The PDK used here is IHP SG13G2 with a modified .lib file: the timing, capacitance and power values were changed, while the .lef, .gds and wire RC files are unchanged. All results below are for the modified .lib, and differ from what the original PDK gives.

<file path="src/rtl/ms53l_uart_rx_if.sv">
// Byte-side bundle of the MS53L UART receiver.
// master drives strobes/data, slave is the frame parser.
interface ms53l_uart_rx_if;
   logic       rx_data_en;
   logic [7:0] rx_data;
   logic       frame_err;
   logic       busy;

   modport master (
      output rx_data_en,
      output rx_data,
      output frame_err,
      output busy
   );

   modport slave (
      input rx_data_en,
      input rx_data,
      input frame_err,
      input busy
   );
endinterface

</file>
<file path="src/rtl/ms53l_uart_rx.sv">
// MS53L 8N1 UART byte receiver with mid-bit sampling.
// Define MS53L_RX_MAJORITY_EN for 2-of-3 majority sampling.
module ms53l_uart_rx #(
   parameter int CLK_FREQ = 50_000_000,
   parameter int BAUD     = 115200
) (
   input  logic            clk,
   input  logic            rst,
   input  logic            uart_rx,
   ms53l_uart_rx_if.master rx
);
   localparam int CPB  = CLK_FREQ / BAUD;
   localparam int HALF = CPB / 2;
   localparam int CW   = $clog2(CPB);

   localparam logic [CW-1:0] CPB_T  = CW'(CPB - 1);
   localparam logic [CW-1:0] HALF_T = CW'(HALF - 1);

   typedef enum logic [2:0] {
      S_IDLE,
      S_START,
      S_DATA,
      S_STOP,
      S_WAIT_HIGH
   } state_t;

   state_t        state;
   state_t        state_nxt;
   logic [CW-1:0] cnt;
   logic [CW-1:0] cnt_nxt;
   logic [7:0]    shift;
   logic [7:0]    shift_nxt;
   logic [2:0]    bit_idx;
   logic [2:0]    bit_nxt;
   logic [7:0]    data_q;
   logic [7:0]    data_nxt;
   logic          en_q;
   logic          en_nxt;
   logic          ferr_q;
   logic          ferr_nxt;
   logic          sync1;
   logic          rx_sync;
   logic          samp;
   logic          at_half;
   logic          at_full;

   always_ff @(posedge clk) begin
      if (rst) begin
         sync1   <= 1'b1;
         rx_sync <= 1'b1;
      end else begin
         sync1   <= uart_rx;
         rx_sync <= sync1;
      end
   end

`ifdef MS53L_RX_MAJORITY_EN
   // hist[0] is rx_sync one cycle back, hist[1] two cycles back
   logic [1:0] hist;

   always_ff @(posedge clk) begin
      if (rst) begin
         hist <= 2'b11;
      end else begin
         hist <= {hist[0], rx_sync};
      end
   end

   assign samp = (hist[1] & hist[0]) |
                 (hist[1] & rx_sync) |
                 (hist[0] & rx_sync);
`else
   assign samp = rx_sync;
`endif

   assign at_half = (cnt == HALF_T);
   assign at_full = (cnt == CPB_T);

   always_comb begin
      state_nxt = state;
      cnt_nxt   = cnt + 1'b1;
      shift_nxt = shift;
      bit_nxt   = bit_idx;
      data_nxt  = data_q;
      en_nxt    = 1'b0;
      ferr_nxt  = 1'b0;
      unique case (state)
         S_IDLE: begin
            cnt_nxt = '0;
            if (!rx_sync) begin
               state_nxt = S_START;
            end
         end
         S_START: begin
            if (at_half) begin
               cnt_nxt = '0;
               if (!samp) begin
                  state_nxt = S_DATA;
                  bit_nxt   = 3'd0;
               end else begin
                  state_nxt = S_IDLE;
               end
            end
         end
         S_DATA: begin
            if (at_full) begin
               cnt_nxt   = '0;
               shift_nxt = {samp, shift[7:1]};
               bit_nxt   = bit_idx + 3'd1;
               if (bit_idx == 3'd7) begin
                  state_nxt = S_STOP;
               end
            end
         end
         S_STOP: begin
            if (at_full) begin
               cnt_nxt = '0;
               if (samp) begin
                  data_nxt  = shift;
                  en_nxt    = 1'b1;
                  state_nxt = S_IDLE;
               end else begin
                  ferr_nxt  = 1'b1;
                  state_nxt = S_WAIT_HIGH;
               end
            end
         end
         S_WAIT_HIGH: begin
            // a held-low line or break must end before re-arming
            if (rx_sync) begin
               cnt_nxt   = '0;
               state_nxt = S_IDLE;
            end
         end
         default: begin
            cnt_nxt   = '0;
            state_nxt = S_IDLE;
         end
      endcase
   end

   always_ff @(posedge clk) begin
      if (rst) begin
         state   <= S_IDLE;
         cnt     <= '0;
         shift   <= 8'h00;
         bit_idx <= 3'd0;
         data_q  <= 8'h00;
         en_q    <= 1'b0;
         ferr_q  <= 1'b0;
      end else begin
         state   <= state_nxt;
         cnt     <= cnt_nxt;
         shift   <= shift_nxt;
         bit_idx <= bit_nxt;
         data_q  <= data_nxt;
         en_q    <= en_nxt;
         ferr_q  <= ferr_nxt;
      end
   end

   assign rx.rx_data_en = en_q;
   assign rx.rx_data    = data_q;
   assign rx.frame_err  = ferr_q;
   assign rx.busy       = (state != S_IDLE);
endmodule

</file>
<file path="src/flat_wrapper.sv">
// flat-port wrapper written by rule: the top's interface ports become plain ports
module ms53l_uart_rx_flat 
#(
   parameter int CLK_FREQ = 50_000_000,
   parameter int BAUD     = 115200
)
  (clk, rst, uart_rx, rx_rx_data_en, rx_rx_data, rx_frame_err, rx_busy);
  ms53l_uart_rx_if rx_i ();
  input  logic clk;
  input  logic rst;
  input  logic uart_rx;
  output wire logic [$bits(rx_i.rx_data_en)-1:0] rx_rx_data_en;
  output wire logic [$bits(rx_i.rx_data)-1:0] rx_rx_data;
  output wire logic [$bits(rx_i.frame_err)-1:0] rx_frame_err;
  output wire logic [$bits(rx_i.busy)-1:0] rx_busy;
  assign rx_rx_data_en = rx_i.rx_data_en;
  assign rx_rx_data = rx_i.rx_data;
  assign rx_frame_err = rx_i.frame_err;
  assign rx_busy = rx_i.busy;
  ms53l_uart_rx #(.CLK_FREQ(CLK_FREQ), .BAUD(BAUD)) u_core (.clk(clk), .rst(rst), .uart_rx(uart_rx), .rx(rx_i));
endmodule
</file>
<file path="config.mk">
export PLATFORM = ihp-sg13g2
export DESIGN_NAME = ms53l_uart_rx_flat
export DESIGN_NICKNAME = d
export VERILOG_FILES = /design/src/rtl/ms53l_uart_rx_if.sv /design/src/rtl/ms53l_uart_rx.sv /design/src/flat_wrapper.sv
export SDC_FILE = /design/constraint.sdc
export NUM_CORES = 1
export LEC_CHECK = 0
export ABC_AREA = 1
export BUFFER_PORTS_ARGS = -buffer_cell sg13g2_buf_4
export CELL_PAD_IN_SITES_DETAIL_PLACEMENT = 2
export CELL_PAD_IN_SITES_GLOBAL_PLACEMENT = 2
export CORE_ASPECT_RATIO = 1.5
export CORE_MARGIN = 18
export CORE_UTILIZATION = 39
export DETAILED_ROUTE_END_ITERATION = 16
export LIB_FILES = /design/modified/sg13g2_stdcell_typ_1p20V_25C.lib
export PLACE_DENSITY = 0.9
export SETUP_SLACK_MARGIN = 0.15
export SLEW_MARGIN = 20
export SYNTH_ARGS = -nofsm -noshare
export SYNTH_HDL_FRONTEND = slang
export SYNTH_SLANG_ARGS = --single-unit
</file>
<file path="constraint.sdc">
create_clock -name clk -period 1.4 [get_ports clk]
set_input_delay 0.07 -clock clk [delete_from_list [all_inputs] [get_ports clk]]
set_output_delay 0.07 -clock clk [all_outputs]
set_load 0.01 [all_outputs]
</file>
<file path="ihp-sg13g2_excerpts/config.mk">
# Excerpt of ihp-sg13g2/config.mk
# The design's config.mk overrides what is set with ?=.
export DONT_USE_CELLS += \
sg13g2_lgcp_1 \
sg13g2_sighold \
sg13g2_slgcp_1 \
sg13g2_dfrbp_2
export IO_PLACER_V ?= Metal2
export IO_PLACER_H ?= Metal3
export CORE_MARGIN ?= 17.5
export PLACE_DENSITY ?= 0.65
export MIN_ROUTING_LAYER    ?= Metal2
export MAX_ROUTING_LAYER    ?= Metal5
</file>
<file path="ihp-sg13g2_excerpts/tech.lef">
# Excerpt of ihp-sg13g2/lef/sg13g2_tech.lef
LAYER Metal2
  TYPE ROUTING ;
  DIRECTION VERTICAL ;
  PITCH 0.48 ;
  WIDTH 0.20 ;
END Metal2
LAYER Metal3
  TYPE ROUTING ;
  DIRECTION HORIZONTAL ;
  PITCH 0.42 ;
  WIDTH 0.20 ;
END Metal3
LAYER Metal4
  TYPE ROUTING ;
  DIRECTION VERTICAL ;
  PITCH 0.48 ;
  WIDTH 0.20 ;
END Metal4
LAYER Metal5
  TYPE ROUTING ;
  DIRECTION HORIZONTAL ;
  PITCH 0.42 ;
  WIDTH 0.20 ;
END Metal5
# Excerpt of ihp-sg13g2/lef/sg13g2_stdcell.lef
SITE CoreSite
  CLASS CORE ;
  SIZE 0.48 BY 3.78 ;
END CoreSite
</file>
<file path="ihp-sg13g2_excerpts/setRC.tcl">
# Excerpt of ihp-sg13g2/setRC.tcl
# Resistance in kohm and capacitance in pF, per um of wire. Final timing uses extracted values instead.
set_layer_rc -layer Metal2 -resistance 2.53519E-03 -capacitance 1.69121E-04
set_layer_rc -layer Metal3 -resistance 1.54329E-03 -capacitance 1.82832E-04
set_layer_rc -layer Metal4 -resistance 6.31424E-04 -capacitance 1.66454E-04
set_layer_rc -layer Metal5 -resistance 6.84051E-04 -capacitance 8.57431E-05
set_wire_rc -signal -resistance 2.07259E-03 -capacitance 1.73072E-04
set_wire_rc -clock -resistance 2.48603E-03 -capacitance 1.44812E-04
</file>
<file path="ihp-sg13g2_excerpts/modified/cells.lib">
/* Modified .lib (not the original IHP SG13G2 values) */
/* Excerpt of the modified library that the flow read. Cells: for some kinds of gate, the type with
   the most total area after synthesis (run 1). Some cells of the worst setup path after synthesis
   (run 1) are included. Some of that path's arcs have their delay table, with only the index points
   near the path's slews and loads. Where several tables fit an arc's edges, the slowest sets its
   delay; tables that set no delay on this path are left out. The other tables are samples, cut to
   their first index points. Other cells, attributes and tables are omitted. */
/* /design/modified/sg13g2_stdcell_typ_1p20V_25C.lib (modified) */
library (sg13g2_stdcell_typ_1p20V_25C) {
  delay_model : table_lookup;
  capacitive_load_unit (1,pf);
  leakage_power_unit : "1pW";
  time_unit : "1ns";
  voltage_unit : "1V";
  input_threshold_pct_fall : 50;
  input_threshold_pct_rise : 50;
  nom_voltage : 1.2;
  output_threshold_pct_fall : 50;
  output_threshold_pct_rise : 50;
  slew_lower_threshold_pct_fall : 20;
  slew_lower_threshold_pct_rise : 20;
  slew_upper_threshold_pct_fall : 80;
  slew_upper_threshold_pct_rise : 80;
  power_lut_template (POWER_7x7ds1) {
    variable_1 : input_transition_time;
    variable_2 : total_output_net_capacitance;
  }
  lu_table_template (TIMING_DELAY_7x7ds1) {
    variable_1 : input_net_transition;
    variable_2 : total_output_net_capacitance;
  }
  power_lut_template (passive_POWER_7x1ds1) {
    variable_1 : input_transition_time;
  }
  cell (sg13g2_a21oi_1) {
    area : 9.072;
    cell_leakage_power : 294.206;
    pin (Y) {
      direction : "output";
      function : "!((A1*A2)+B1)";
      internal_power () {
        related_pin : "B1";
        rise_power (POWER_7x7ds1) {
          index_1 ("0.0186, 0.0966, 0.174");
          index_2 ("0.001, 0.0234");
          values ( \
            "0.00330717, 0.00396702", \
            "0.00321951, 0.00360002", \
            "0.00344661, 0.00348712" \
          );
        }
      }
    }
    pin (A1) {
      direction : "input";
      capacitance : 0.00289336;
      rise_capacitance : 0.00286648;
      fall_capacitance : 0.00292024;
    }
    pin (A2) {
      direction : "input";
      capacitance : 0.00292751;
      rise_capacitance : 0.00297199;
      fall_capacitance : 0.00288303;
    }
    pin (B1) {
      direction : "input";
      capacitance : 0.00276316;
      rise_capacitance : 0.00283085;
      fall_capacitance : 0.00269548;
    }
  }
  cell (sg13g2_a21oi_2) {
    area : 14.5152;
    pin (Y) {
      direction : "output";
      function : "!((A1*A2)+B1)";
      timing () {
        related_pin : "B1";
        timing_sense : negative_unate;
        timing_type : combinational;
        when : "(A1 * !A2)";
        cell_rise (TIMING_DELAY_7x7ds1) {
          index_1 ("0.0186, 0.0966");
          index_2 ("0.001, 0.0468, 0.078");
          values ( \
            "0.0369833, 0.163022, 0.246313", \
            "0.06077, 0.195439, 0.278945" \
          );
        }
      }
    }
    pin (A1) {
      direction : "input";
      capacitance : 0.00558052;
      rise_capacitance : 0.00552779;
      fall_capacitance : 0.00563324;
    }
    pin (A2) {
      direction : "input";
      capacitance : 0.00583707;
      rise_capacitance : 0.00592451;
      fall_capacitance : 0.00574963;
    }
    pin (B1) {
      direction : "input";
      capacitance : 0.00541451;
      rise_capacitance : 0.00555038;
      fall_capacitance : 0.00527862;
    }
  }
  cell (sg13g2_buf_8) {
    area : 23.5872;
    cell_leakage_power : 1496.21;
    pin (X) {
      direction : "output";
      function : "A";
      timing () {
        related_pin : "A";
        timing_sense : positive_unate;
        timing_type : combinational;
        cell_rise (TIMING_DELAY_7x7ds1) {
          index_1 ("0.174, 0.3294, 0.6408");
          index_2 ("0.001, 0.1872");
          values ( \
            "0.112362, 0.184543", \
            "0.146152, 0.222573", \
            "0.19274, 0.278239" \
          );
        }
      }
    }
    pin (A) {
      direction : "input";
      capacitance : 0.0120777;
      rise_capacitance : 0.0122795;
      fall_capacitance : 0.011876;
    }
  }
  cell (sg13g2_dfrbpq_1) {
    area : 48.9888;
    cell_leakage_power : 673.881;
    pin (Q) {
      direction : "output";
      function : "IQ";
      timing () {
        related_pin : "CLK";
        timing_sense : non_unate;
        timing_type : rising_edge;
        cell_rise (TIMING_DELAY_7x7ds1) {
          index_1 ("0.0186, 0.0966, 0.174");
          index_2 ("0.001, 0.0234, 0.039");
          values ( \
            "0.228216, 0.323472, 0.386713", \
            "0.283069, 0.379165, 0.442576", \
            "0.320546, 0.416465, 0.47986" \
          );
        }
      }
    }
    pin (CLK) {
      direction : "input";
      capacitance : 0.00337901;
      rise_capacitance : 0.00362261;
      fall_capacitance : 0.00309481;
      internal_power () {
        rise_power (passive_POWER_7x1ds1) {
          index_1 ("0.0186, 0.0966");
          values ( \
            "0.0170121, 0.0164172" \
          );
        }
      }
    }
    pin (D) {
      direction : "input";
      capacitance : 0.00173194;
      rise_capacitance : 0.00171963;
      fall_capacitance : 0.00174426;
    }
    pin (RESET_B) {
      direction : "input";
      capacitance : 0.00620573;
      rise_capacitance : 0.00621784;
      fall_capacitance : 0.00619562;
    }
    ff (IQ,IQN) {
      clear : "RESET_B'";
      clocked_on : "CLK";
      next_state : "D";
    }
  }
  cell (sg13g2_inv_1) {
    area : 5.4432;
    cell_leakage_power : 91.3546;
    pin (Y) {
      direction : "output";
      function : "!(A)";
      timing () {
        related_pin : "A";
        timing_sense : negative_unate;
        timing_type : combinational;
        cell_rise (TIMING_DELAY_7x7ds1) {
          index_1 ("0.0186, 0.0966, 0.174");
          index_2 ("0.001, 0.0234");
          values ( \
            "0.0201534, 0.083199", \
            "0.0390367, 0.124831", \
            "0.0484701, 0.157809" \
          );
        }
      }
    }
    pin (A) {
      direction : "input";
      capacitance : 0.00306817;
      rise_capacitance : 0.00312354;
      fall_capacitance : 0.00301281;
    }
  }
  cell (sg13g2_nand2_1) {
    area : 7.2576;
    cell_leakage_power : 237.237;
    pin (Y) {
      direction : "output";
      function : "!(A*B)";
    }
    pin (A) {
      direction : "input";
      capacitance : 0.0031168;
      rise_capacitance : 0.00316185;
      fall_capacitance : 0.00307176;
    }
    pin (B) {
      direction : "input";
      capacitance : 0.00321637;
      rise_capacitance : 0.00334371;
      fall_capacitance : 0.00308902;
    }
  }
  cell (sg13g2_nand3_1) {
    area : 9.072;
    pin (Y) {
      direction : "output";
      function : "!(A*B*C)";
      timing () {
        related_pin : "A";
        timing_sense : negative_unate;
        timing_type : combinational;
        cell_fall (TIMING_DELAY_7x7ds1) {
          index_1 ("0.0186, 0.0966, 0.174");
          index_2 ("0.001, 0.0234");
          values ( \
            "0.043051, 0.176638", \
            "0.0680322, 0.212739", \
            "0.0839205, 0.247282" \
          );
        }
      }
    }
    pin (A) {
      direction : "input";
      capacitance : 0.00311015;
      rise_capacitance : 0.003149;
      fall_capacitance : 0.0030713;
    }
    pin (B) {
      direction : "input";
      capacitance : 0.00325025;
      rise_capacitance : 0.0033641;
      fall_capacitance : 0.0031364;
    }
    pin (C) {
      direction : "input";
      capacitance : 0.0032175;
      rise_capacitance : 0.00334827;
      fall_capacitance : 0.00308674;
    }
  }
  cell (sg13g2_nor2_1) {
    area : 7.2576;
    cell_leakage_power : 142.628;
    pin (Y) {
      direction : "output";
      function : "!(A+B)";
      timing () {
        related_pin : "B";
        timing_sense : negative_unate;
        timing_type : combinational;
        cell_rise (TIMING_DELAY_7x7ds1) {
          index_1 ("0.0186, 0.0966");
          index_2 ("0.001, 0.0234");
          values ( \
            "0.0318993, 0.151096", \
            "0.0524865, 0.182869" \
          );
        }
      }
    }
    pin (A) {
      direction : "input";
      capacitance : 0.00343597;
      rise_capacitance : 0.00340376;
      fall_capacitance : 0.00346817;
    }
    pin (B) {
      direction : "input";
      capacitance : 0.00329854;
      rise_capacitance : 0.00338183;
      fall_capacitance : 0.00321523;
    }
  }
  cell (sg13g2_o21ai_1) {
    area : 9.072;
    cell_leakage_power : 287.473;
    pin (Y) {
      direction : "output";
      function : "!((A1+A2)*B1)";
      timing () {
        related_pin : "A2";
        timing_sense : negative_unate;
        timing_type : combinational;
        cell_fall (TIMING_DELAY_7x7ds1) {
          index_1 ("0.0186, 0.0966");
          index_2 ("0.001, 0.0234, 0.039");
          values ( \
            "0.0318511, 0.108275, 0.160267", \
            "0.0506781, 0.13668, 0.189343" \
          );
        }
      }
      internal_power () {
        related_pin : "B1";
        rise_power (POWER_7x7ds1) {
          index_1 ("0.0186, 0.0966, 0.174");
          index_2 ("0.001, 0.0234");
          values ( \
            "0.00302075, 0.00393678", \
            "0.00274719, 0.00351578", \
            "0.00301166, 0.00325777" \
          );
        }
      }
    }
    pin (A1) {
      direction : "input";
      capacitance : 0.00414701;
      rise_capacitance : 0.00426094;
      fall_capacitance : 0.00403307;
    }
    pin (A2) {
      direction : "input";
      capacitance : 0.00410894;
      rise_capacitance : 0.00433887;
      fall_capacitance : 0.003879;
    }
    pin (B1) {
      direction : "input";
      capacitance : 0.00394784;
      rise_capacitance : 0.00405853;
      fall_capacitance : 0.00383716;
    }
  }
  cell (sg13g2_tiehi) {
    area : 7.2576;
    cell_leakage_power : 163.746;
    pin (L_HI) {
      direction : "output";
      function : "1";
    }
  }
  cell (sg13g2_xnor2_1) {
    area : 14.5152;
    cell_leakage_power : 305.784;
    pin (Y) {
      direction : "output";
      function : "!(A^B)";
      timing () {
        related_pin : "A";
        timing_sense : non_unate;
        timing_type : combinational;
        cell_rise (TIMING_DELAY_7x7ds1) {
          index_1 ("0.0186, 0.0966");
          index_2 ("0.001, 0.0234, 0.039");
          values ( \
            "0.069083, 0.236747, 0.350961", \
            "0.104061, 0.2776, 0.392276" \
          );
        }
      }
    }
    pin (A) {
      direction : "input";
      capacitance : 0.00539692;
      rise_capacitance : 0.00542878;
      fall_capacitance : 0.00536506;
    }
    pin (B) {
      direction : "input";
      capacitance : 0.00488478;
      rise_capacitance : 0.00490523;
      fall_capacitance : 0.00486433;
    }
  }
}
</file>
(results with the modified .lib)
## Cells and area after synthesis (run 1), for the excerpt's cell types

Instances and area:

| cell | count | total area (um^2) |
|---|---|---|
| dfrbpq_1 | 35 | 1,714.6 |
| a21oi_1 | 28 | 254.0 |
| o21ai_1 | 20 | 181.4 |
| nor2_1 | 24 | 174.2 |
| inv_1 | 26 | 141.5 |
| nand2_1 | 19 | 137.9 |
| nand3_1 | 11 | 99.8 |
| buf_8 | 2 | 47.2 |
| a21oi_2 | 2 | 29.0 |
| xnor2_1 | 2 | 29.0 |
| tiehi | 1 | 7.3 |
| other types (9) | 27 | 268.5 |
| total | 197 | 3,084.5 |

## Slew, load and delay along the worst setup path after synthesis (run 1)

No wires, ideal clock.

- Path kind: reg2reg
- Clock arrival at the launching flip-flop: 0.0000 ns

Arc by arc:

| cell | timing arc | edges | slew at the input (ns) | output load (pF) | cell delay (ns) | output arrival (ns) |
|---|---|---|---|---|---|---|
| dfrbpq_1 | CLK to Q | rise to rise | 0.0000 | 0.0187 | 0.2901 | 0.2901 |
| nand2b_1 | B to Y | rise to fall | 0.1240 | 0.0032 | 0.0758 | 0.3659 |
| nor2_1 | B to Y | fall to rise | 0.0439 | 0.0032 | 0.0504 | 0.4162 |
| nand3_1 | A to Y | rise to fall | 0.0446 | 0.0215 | 0.1773 | 0.5935 |
| nor2_2 | B to Y | fall to rise | 0.1935 | 0.0426 | 0.2073 | 0.8008 |
| buf_8 | A to X | rise to rise | 0.1893 | 0.0384 | 0.1303 | 0.9311 |
| o21ai_1 | A2 to Y | rise to fall | 0.0379 | 0.0053 | 0.0516 | 0.9826 |
| a21oi_2 | B1 to Y | fall to rise | 0.0443 | 0.0017 | 0.0468 | 1.0295 |

- Arrival: 1.0295 ns
- Required time: 1.2241 ns
- Setup slack: 0.1946 ns

(results with the modified .lib)
==> results.ini, run 1 <==
[clocking]
cts.reportedPaths.clkPinSlew_ns=0.05
cts.sinks=35
clk_latency_ns=0.23
root_buffer=buf_4
max-clock-path-buffers=2
tritoncts=done
numCtsBuffers=9
h-tree-depth=3

[placed_design]
dp_hpwl_mm=4.79
dp.cells=248
place.gp.congestion=0.457
io_buffers=13
placed_area_um2=3520

[logic_synthesis]
syn_area_um2=3080
synth_mux_area_frac=0
synth_top_area_frac=0.556
synthDistinctLibCells=20
yosys.area_share.simple=0.209
yosysWarningCount=1
synth_xor_area_frac=0.0141
synthTopCellsByCount=dfrbpq_1 (35), a21oi_1 (28), inv_1 (26)
synth_comb_area_leader=simple AND/OR/NAND/NOR gates
syn-mean-instance-area_um2=15.7
yosysSeqAreaShare=0.556
ys.flop_type=dfrbpq_1
synth_compound_area_frac=0.151
ys_ff_latch=35
yosysTopAreaCell=dfrbpq_1
synth.most_common_cell=dfrbpq_1
ys_top_cells_by_area=dfrbpq_1 (56%), a21oi_1 (8.2%), o21ai_1 (5.9%), nor2_1 (5.6%), inv_1 (4.6%)
synthCells=197

[hold_path]
min_from=rst
hp-class=input pin to flip-flop

[critical_path]
endpoint_kind=flip-flop
crit_arrival_ns=1.36
critPathMaxFanout=8
cp.required_ns=1.43
worst-setup-path-type=flip-flop to flip-flop
crit_path_start_kind=flip-flop
critPathLaunch=u_core.cnt[0]
r2r_start=u_core.cnt[0]

[timing]
max_slew_margin=0.893
worst_hold_slack_ns=0.380
finalHoldViolations=0
fin_skew_ns=0.00889
slew_viol_final=0
grt_setup_unrepaired=true
drv_fanout=0
min_period_ns=1.33
setup_violations=0
tightestPinTransition_ns=0.269
fin_setup_tns_ns=0
fin_crit_sh=0.951
max_freq_mhz=751

[layout]
stdcell_area_um2=4160
fill_cells=483
area_growth_pct=34.9
multi_input_area_um2=1240
layout-drive-gt1-share=0.279
nets=297
layoutNonFillerInstCount=297
regArea_um2=1740
antennaDiodeCount=0

[floorplanning]
core_area_um2=7620
start_util=0.405
io_pins=14
well_tap_count=0
die_w_um=109
die_h_um=145
die_area_um2=15700
row_count=28

[drt]
wl_metal4_um=475
drc=0
vias_per_cell=5.68
wl_mm=8.17
drt-initial-drc-count=129
drt-metal2-wl_mm=5.04
vias=1686
final_antenna_net_count=0
metal3_length_mm=2.65
dr.pass1.iters=4
wire_per_inst_um=27.5

[grt]
antenna_found_initial=0
grt_pass1_wl_mm=11.3
grt_max_degree=9
overflow=0
grt_util_all_layers=0.0669
grt_pass1_vias=1689

[power_and_ir_drop]
total_power_mw=2.90
power.density_nw_per_um2=698
power.leakage_nw=608
peakVddDrop_mv=10.0

[run]
maxCapViolations=0

[status]
outcome=completed

## cells by family after synthesis
| family | count (synthesis) |
|---|---|
| flops | 35 |
| buf+inv | 30 |
| compound gates | 50 |
| simple gates | 78 |
| other cells | 1 |
| xor+xnor | 3 |
## flip-flops by register name, summed over array words and instances, names as in the netlist
signal and count:
u_core.sync1 1, u_core.rx.frame_err 1, u_core.rx.rx_data 8, u_core.bit_idx 3
u_core.rx.rx_data_en 1, u_core.cnt 9, u_core.rx_sync 1, u_core.state 3
u_core.shift 8
## critical path, cell delays in order, from the launching register on
cell      delay [ns]
dfrbpq_2        0.31
inv_2           0.05
nor3_2          0.08
nand3_1         0.14
buf_2           0.13
nor2_2          0.12
buf_8           0.12
o21ai_1         0.07
a21oi_1         0.10
## final cells by class
cell class / count / area share
sequential: 35 / 0.418
multi-input combinational: 131 / 0.299
timing repair buffer: 56 / 0.143
tie: 35 / 0.0611
clock buffer: 14 / 0.0423
inverter: 26 / 0.0371
## where the power goes
part	internal [mW]	switching, mW
registers	2.09	0.0109
clock network	0.325	0.298
logic	0.0680	0.106
## worst paths after layout
kind / end / slack [ns] / cells past startpoint
max reg2reg: u_core.rx.rx_data[5] / 0.07 / 8
max: u_core.rx.rx_data[5] / 0.07 / 8
min: u_core.bit_idx[2] / 0.38 / 3
min reg2reg: u_core.rx_sync / 0.38 / 1
## routing by layer
| metal | GRT usage | share of wire | up-vias |
|---|---|---|---|
| Metal5 | 0 | 0 | - |
| Metal4 | 0 | 0.058 | 2 |
| Metal3 | 0.0748 | 0.32 | 51 |
| Metal2 | 0.212 | 0.62 | 791 |
| Metal1 | - | - | 842 |
## layout by cell type, fill, tap and decap left out, drive strengths merged, types with 2 or more instances in the layout
master        n
nor2         26
buf          68
xnor2         2
dlygate4sd3   2
nand2        19
a21oi        30
nand3        11
dfrbpq       35
inv          26
nor4          2
nand2b        3
nor3         12
tiehi        35
nor2b         5
o21ai        20
## what timing repair did
action                     4_1_cts  5_1_grt
pin swaps                        6       20
hold buffers                     2        0
setup buffers                   10       23
hold endpoints to repair         3        0
setup endpoints to repair       26       31
resized for setup               25       28
## through the flow
| stage | worst slack (ns) | util |
|---|---|---|
| floorplan | 0.195 | - |
| global placement | -0.0345 | 0.462 |
| detailed placement | -0.103 | 0.462 |
| CTS | 0.0781 | 0.511 |
| global route | -0.00910 | 0.546 |
| finish | 0.0689 | 0.546 |
No activity file was read; power rests on OpenSTA's default activity.
==> inputs of run 2 (changes only) <==
BUFFER_PORTS_ARGS = -buffer_cell sg13g2_buf_2   (was -buffer_cell sg13g2_buf_4)
(results with the modified .lib)
==> run 2 against run 1 <==
Non-clock buffer count fell by 13. Setup slack improved by 0.062 ns. Cell area fell by 4.5%. Sequential power barely moved. Flip-flop and latch count did not move. Critical endpoint is now u_core.cnt[3]. Largest cell class unchanged. Largest power group unchanged.
==> results.ini, run 2 (synthesized netlist as in run 1, its figures left out) <==
[placed_design]
io_buffers=13  ; unchanged
place.gp.congestion=0.455  ; -0.37%
dp_hpwl_mm=4.63  ; -3.2%
dp.cells=248  ; unchanged
pre_cts_slack_ns=-0.0724  ; +0.0301 ns
placed_area_um2=3440  ; -2.3%

[run]
maxCapViolations=0  ; unchanged

[floorplanning]
row_count=28  ; unchanged
io_pins=14  ; unchanged
core_area_um2=7620  ; unchanged
die_h_um=145  ; unchanged
start_util=0.405  ; unchanged
die_area_um2=15700  ; unchanged
well_tap_count=0  ; unchanged
die_w_um=109  ; unchanged

[hold_path]
min_from=rst
hp-class=input pin to flip-flop
holdPathStages=2  ; -1

[critical_path]
rr_worst_depth=7  ; -1
endpoint_kind=flip-flop
critPathLaunch=u_core.state[2]
cp.required_ns=1.44  ; about the same
critPathMaxFanout=5  ; -3
crit_arrival_ns=1.31  ; -0.05 ns
crit_path_start_kind=flip-flop
r2r_start=u_core.state[2]
worst-setup-path-type=flip-flop to flip-flop

[grt]
overflow=0  ; unchanged
grt_pass1_wl_mm=9.86  ; -13%
grt_max_degree=9  ; unchanged
grt_util_all_layers=0.0578  ; -0.00911
antenna_found_initial=0  ; unchanged
grt_pass1_vias=1530  ; -9.4%

[timing]
drv_fanout=0  ; unchanged
slew_viol_final=0  ; unchanged
finalHoldViolations=0  ; unchanged
fin_setup_tns_ns=0  ; unchanged
min_period_ns=1.27  ; -0.0620 ns
fin_crit_sh=0.907  ; -0.0443
fin_skew_ns=0.00672  ; -0.00217 ns
worst_hold_slack_ns=0.0193  ; -0.361 ns
setup_violations=0  ; unchanged
max_slew_margin=0.916  ; +0.0231
tightestPinTransition_ns=0.211  ; -0.0580 ns
grt_setup_unrepaired=true
max_freq_mhz=788  ; +4.9%
setup_ws_ns=0.131  ; +0.0620 ns

[status]
outcome=completed

[layout]
largest_reg_flops=9  ; unchanged
multi_input_area_um2=1260  ; +1.3%
antennaDiodeCount=0  ; unchanged
final_common_cell=tiehi
final_cell_mix=tiehi (35), a21oi_1 (25), buf_1 (22), dfrbpq_1 (22), inv_1 (21)
layoutNonFillerInstCount=284  ; -4.4%
area_growth_pct=28.8
regArea_um2=1740  ; -0.10%
stdcell_area_um2=3970  ; -4.5%
layout-drive-gt1-share=0.282  ; +0.00223
largest_register=u_core.cnt
fill_cells=505  ; +4.6%
utilization=0.521  ; -0.0248
nets=284  ; -4.4%

[clocking]
numCtsBuffers=9  ; unchanged
cts.sinks=35  ; unchanged
tritoncts=done
h-tree-depth=3  ; unchanged
cts.reportedPaths.clkPinSlew_ns=0.05  ; about the same
clk_latency_ns=0.24  ; about the same
root_buffer=buf_4
max-clock-path-buffers=2  ; unchanged

[drt]
wl_mm=6.99  ; -14%
wire_per_inst_um=24.6  ; -10%
wl_metal4_um=157  ; -67%
final_antenna_net_count=0  ; unchanged
vias=1542  ; -8.5%
metal3_length_mm=2.18  ; -18%
drc=0  ; unchanged
vias_per_cell=5.43  ; -4.4%
drt-metal2-wl_mm=4.66  ; -7.6%
dr.pass1.iters=4  ; unchanged
drt-initial-drc-count=108  ; -16%

[power_and_ir_drop]
power.density_nw_per_um2=724  ; +3.8%
peakVddDrop_mv=7.67  ; -23%
total_power_mw=2.88  ; -0.91%
power.leakage_nw=621  ; +2.1%

## run 2: cell type report
class / count / share of cell area
inverters: 26 / 0.0379
flip-flops and latches: 35 / 0.438
repair buffers: 43 / 0.0991
multi-input cells: 131 / 0.317
tie cells: 35 / 0.0640
clock buffers: 14 / 0.0443
## run 2: power by group
group	total [mW]	switching, mW	internal, mW
Sequential	2.11	0.0113	2.09
Clock	0.617	0.291	0.325
Combinational	0.154	0.0975	0.0569
## run 2: worst paths after layout
check,slack (ns),to
hold / removal,0.02,u_core.bit_idx[2]
setup / recovery,0.13,u_core.cnt[3]
hold reg to reg,0.37,u_core.rx_sync
setup reg to reg,0.13,u_core.cnt[3]
## run 2: critical path, stage by stage (launching register included)
cell and delay [ns]:
dfrbpq_2 0.32, inv_2 0.08, nand3_1 0.13, buf_2 0.11, a21oi_2 0.11, buf_1 0.10, o21ai_1 0.12, nor3_1 0.10
## run 2: what timing repair did
action,in CTS,in global routing
hold endpoints to repair,1,0
setup buffers,2,19
resized for setup,27,25
pin swaps,1,10
endpoints found under the setup margin,28,31
hold buffers,1,0
## run 2: routing by layer
metal / vias up / share of wire / global-route usage
Metal2: 707 / 0.67 / 0.182
Metal1: 811 / - / -
Metal4: 0 / 0.022 / 0
Metal3: 24 / 0.31 / 0.0654
Metal5: - / 0 / 0
==> inputs of run 3 (changes only) <==
CORE_MARGIN = unset   (was 18)
(results with the modified .lib)
==> run 3 against run 2 <==
Highest routed layer unchanged. Flip-flop and latch count stayed put. Clock skew decreased by 0.0032 ns. Clock power is essentially flat. Clock-buffer cell count is the same. Register-to-register slack barely moved. Sequential power barely moved. Maximum frequency is 1.1% lower. Worst hold slack better by 0.022 ns. Setup slack worse by 0.015 ns. Cell area decreased by 1.0%.
==> results.ini, run 3 (synthesized netlist as in run 1, its figures left out) <==
[critical_path]
crit_family=simple AND/OR/NAND/NOR gates
critPathMaxFanout=5  ; unchanged
cp.required_ns=1.44  ; about the same
cp_cell_sequence=nand2b_1 -> nor2_1 -> nand3_1 -> buf_4 -> nor2_2 -> buf_2 -> o21ai_1 -> a21oi_1
rr_worst_depth=8  ; +1
worst-setup-path-type=flip-flop to flip-flop
r2r-end=u_core.shift[7]
endpoint_kind=flip-flop
crit_path_start_kind=flip-flop
crit_slowest_cell=dfrbpq_2
crit_arrival_ns=1.33  ; +0.02 ns
r2r_slack_ns=0.12  ; about the same
cp_num_buf_inv=2  ; -1
r2r_start=u_core.cnt[3]
crit_path_max_incr_delay_ns=0.31  ; about the same

[drt]
final_antenna_net_count=0  ; unchanged
vias_per_cell=5.42  ; -0.12%
drc=0  ; unchanged
drt-initial-drc-count=151  ; +40%
wire_per_inst_um=23.8  ; -3.2%
wl_mm=6.65  ; -4.9%
dr.pass1.iters=4  ; unchanged
vias=1513  ; -1.9%

[timing]
finalHoldViolations=0  ; unchanged
slew_viol_final=0  ; unchanged
drv_fanout=0  ; unchanged
tightestPinTransition_ns=0.212  ; +0.00131 ns
setup_ws_ns=0.116  ; -0.0148 ns
grt_setup_unrepaired=true
fin_skew_ns=0.00347  ; -0.00325 ns
setup_violations=0  ; unchanged
min_period_ns=1.28  ; +0.0148 ns
max_freq_mhz=779  ; -1.1%
fin_crit_sh=0.917  ; +0.0105
max_slew_margin=0.915  ; about the same

[floorplanning]
die_h_um=144  ; -0.69%
die_area_um2=15500  ; -1.6%
start_util=0.405  ; unchanged
die_w_um=108  ; -0.92%
core_area_um2=7620  ; unchanged
io_pins=14  ; unchanged
row_count=28  ; unchanged
well_tap_count=0  ; unchanged

[layout]
largest_register=u_core.cnt
largest_reg_flops=9  ; unchanged
area_growth_pct=27.5
final_cell_mix=tiehi (35), a21oi_1 (23), dfrbpq_1 (23), buf_2 (22), inv_1 (21)
final_common_cell=tiehi
layout-drive-gt1-share=0.280  ; -0.00212
antennaDiodeCount=0  ; unchanged
nets=279  ; -1.8%

[power_and_ir_drop]
power.density_nw_per_um2=729  ; +0.62%
power.leakage_nw=640  ; +3.1%
total_power_mw=2.87  ; -0.39%
peakVddDrop_mv=6.48  ; -16%

[status]
outcome=completed

[placed_design]
io_buffers=13  ; unchanged
place.gp.congestion=0.455  ; about the same
pre_cts_slack_ns=-0.0620  ; +0.0104 ns
dp_hpwl_mm=4.63  ; -0.11%

[run]
maxCapViolations=0  ; unchanged

[clocking]
clk_latency_ns=0.23  ; about the same
tritoncts=done
max-clock-path-buffers=2  ; unchanged
cts.reportedPaths.clkPinSlew_ns=0.04  ; about the same
root_buffer=buf_4
h-tree-depth=3  ; unchanged
cts.sinks=35  ; unchanged
numCtsBuffers=9  ; unchanged

[hold_path]
min_from=rst
hp-class=input pin to flip-flop
holdPathStages=2  ; unchanged
hold_end=u_core.bit_idx[2]

[grt]
grt_util_all_layers=0.0624  ; +0.00462
grt_max_degree=9  ; unchanged
grt_pass1_wl_mm=10.0  ; +1.7%
grt_pass1_vias=1571  ; +2.7%
overflow=0  ; unchanged
antenna_found_initial=0  ; unchanged

## run 3: cell types whose count changed in the layout (fill, tap and decap cells not counted), moves of 2 or more
cell and delta:
a21oi_1 -2, a21oi_2 +2, buf_1 -5, buf_2 +2, buf_4 -3, nand2_1 +4
nand2_2 -4
## run 3: layer usage
metal | wire length [µm] | track usage | share of wire
Metal2 | 4420 | 0.191 | 0.67
Metal3 | 2100 | 0.0703 | 0.32
Metal4 | 120 | 0.00281 | 0.018
Metal5 | 0 | 0 | 0
## run 3: worst max-delay path by stage
stage / to / cells past startpoint / from / slack [ns]
finish: u_core.shift[7] / 8 / u_core.cnt[3] / 0.12
global route: u_core.shift[7] / 8 / u_core.cnt[3] / 0.05
CTS: u_core.cnt[3] / 7 / u_core.state[0] / 0.15
detailed placement: u_core.cnt[7] / 7 / u_core.cnt[1] / -0.06
global placement: u_core.cnt[7] / 7 / u_core.cnt[1] / -0.04
floorplan: u_core.shift[5] / 7 / u_core.cnt[4] / 0.19
## run 3: layout make-up
type                    count  area, µm²
fillers                   492       3690
flip-flops and latches     35       1740
multi-input cells         131       1260
repair buffers             38        356
tie cells                  35        254
clock buffers              14        176
inverters                  26        154
## run 3: what timing repair did
item / 4_1_cts / 5_1_grt
hold endpoints to repair: 0 / 1
setup endpoints to repair: 30 / 31
pin swaps: 3 / 21
hold buffers: 0 / 1
setup buffers: 3 / 13
resized for setup: 22 / 27
## run 3: report_power, final
group	total (mW)	switching (mW)	internal, mW
sequential	2.10	0.0109	2.09
clock	0.620	0.294	0.325
combinational	0.142	0.0903	0.0512
## run 3: stage by stage
stage / cell area (µm²) / utilization / TNS, ns / cells / hold WS (ns)
global route: 3930 / 0.516 / 0 / 279 / 0.0285
detailed placement: 3440 / 0.451 / -0.0745 / 248 / 0.261
floorplan: 3330 / - / 0 / 231 / 0.138
global placement: 3440 / 0.451 / -0.0436 / 248 / 0.249
CTS: 3710 / 0.487 / 0 / 265 / 0.0101
finish: 3930 / 0.516 / 0 / 279 / 0.0410
## run 3: worst reg2reg max path: cells and delay by family, from the launching register on
kind	cells	stage delay (ns)
AND/OR/NAND/NOR	4	0.39
flip-flops	1	0.31
buffers and inverters	2	0.23
AO/OA/AOI/OAI	2	0.15
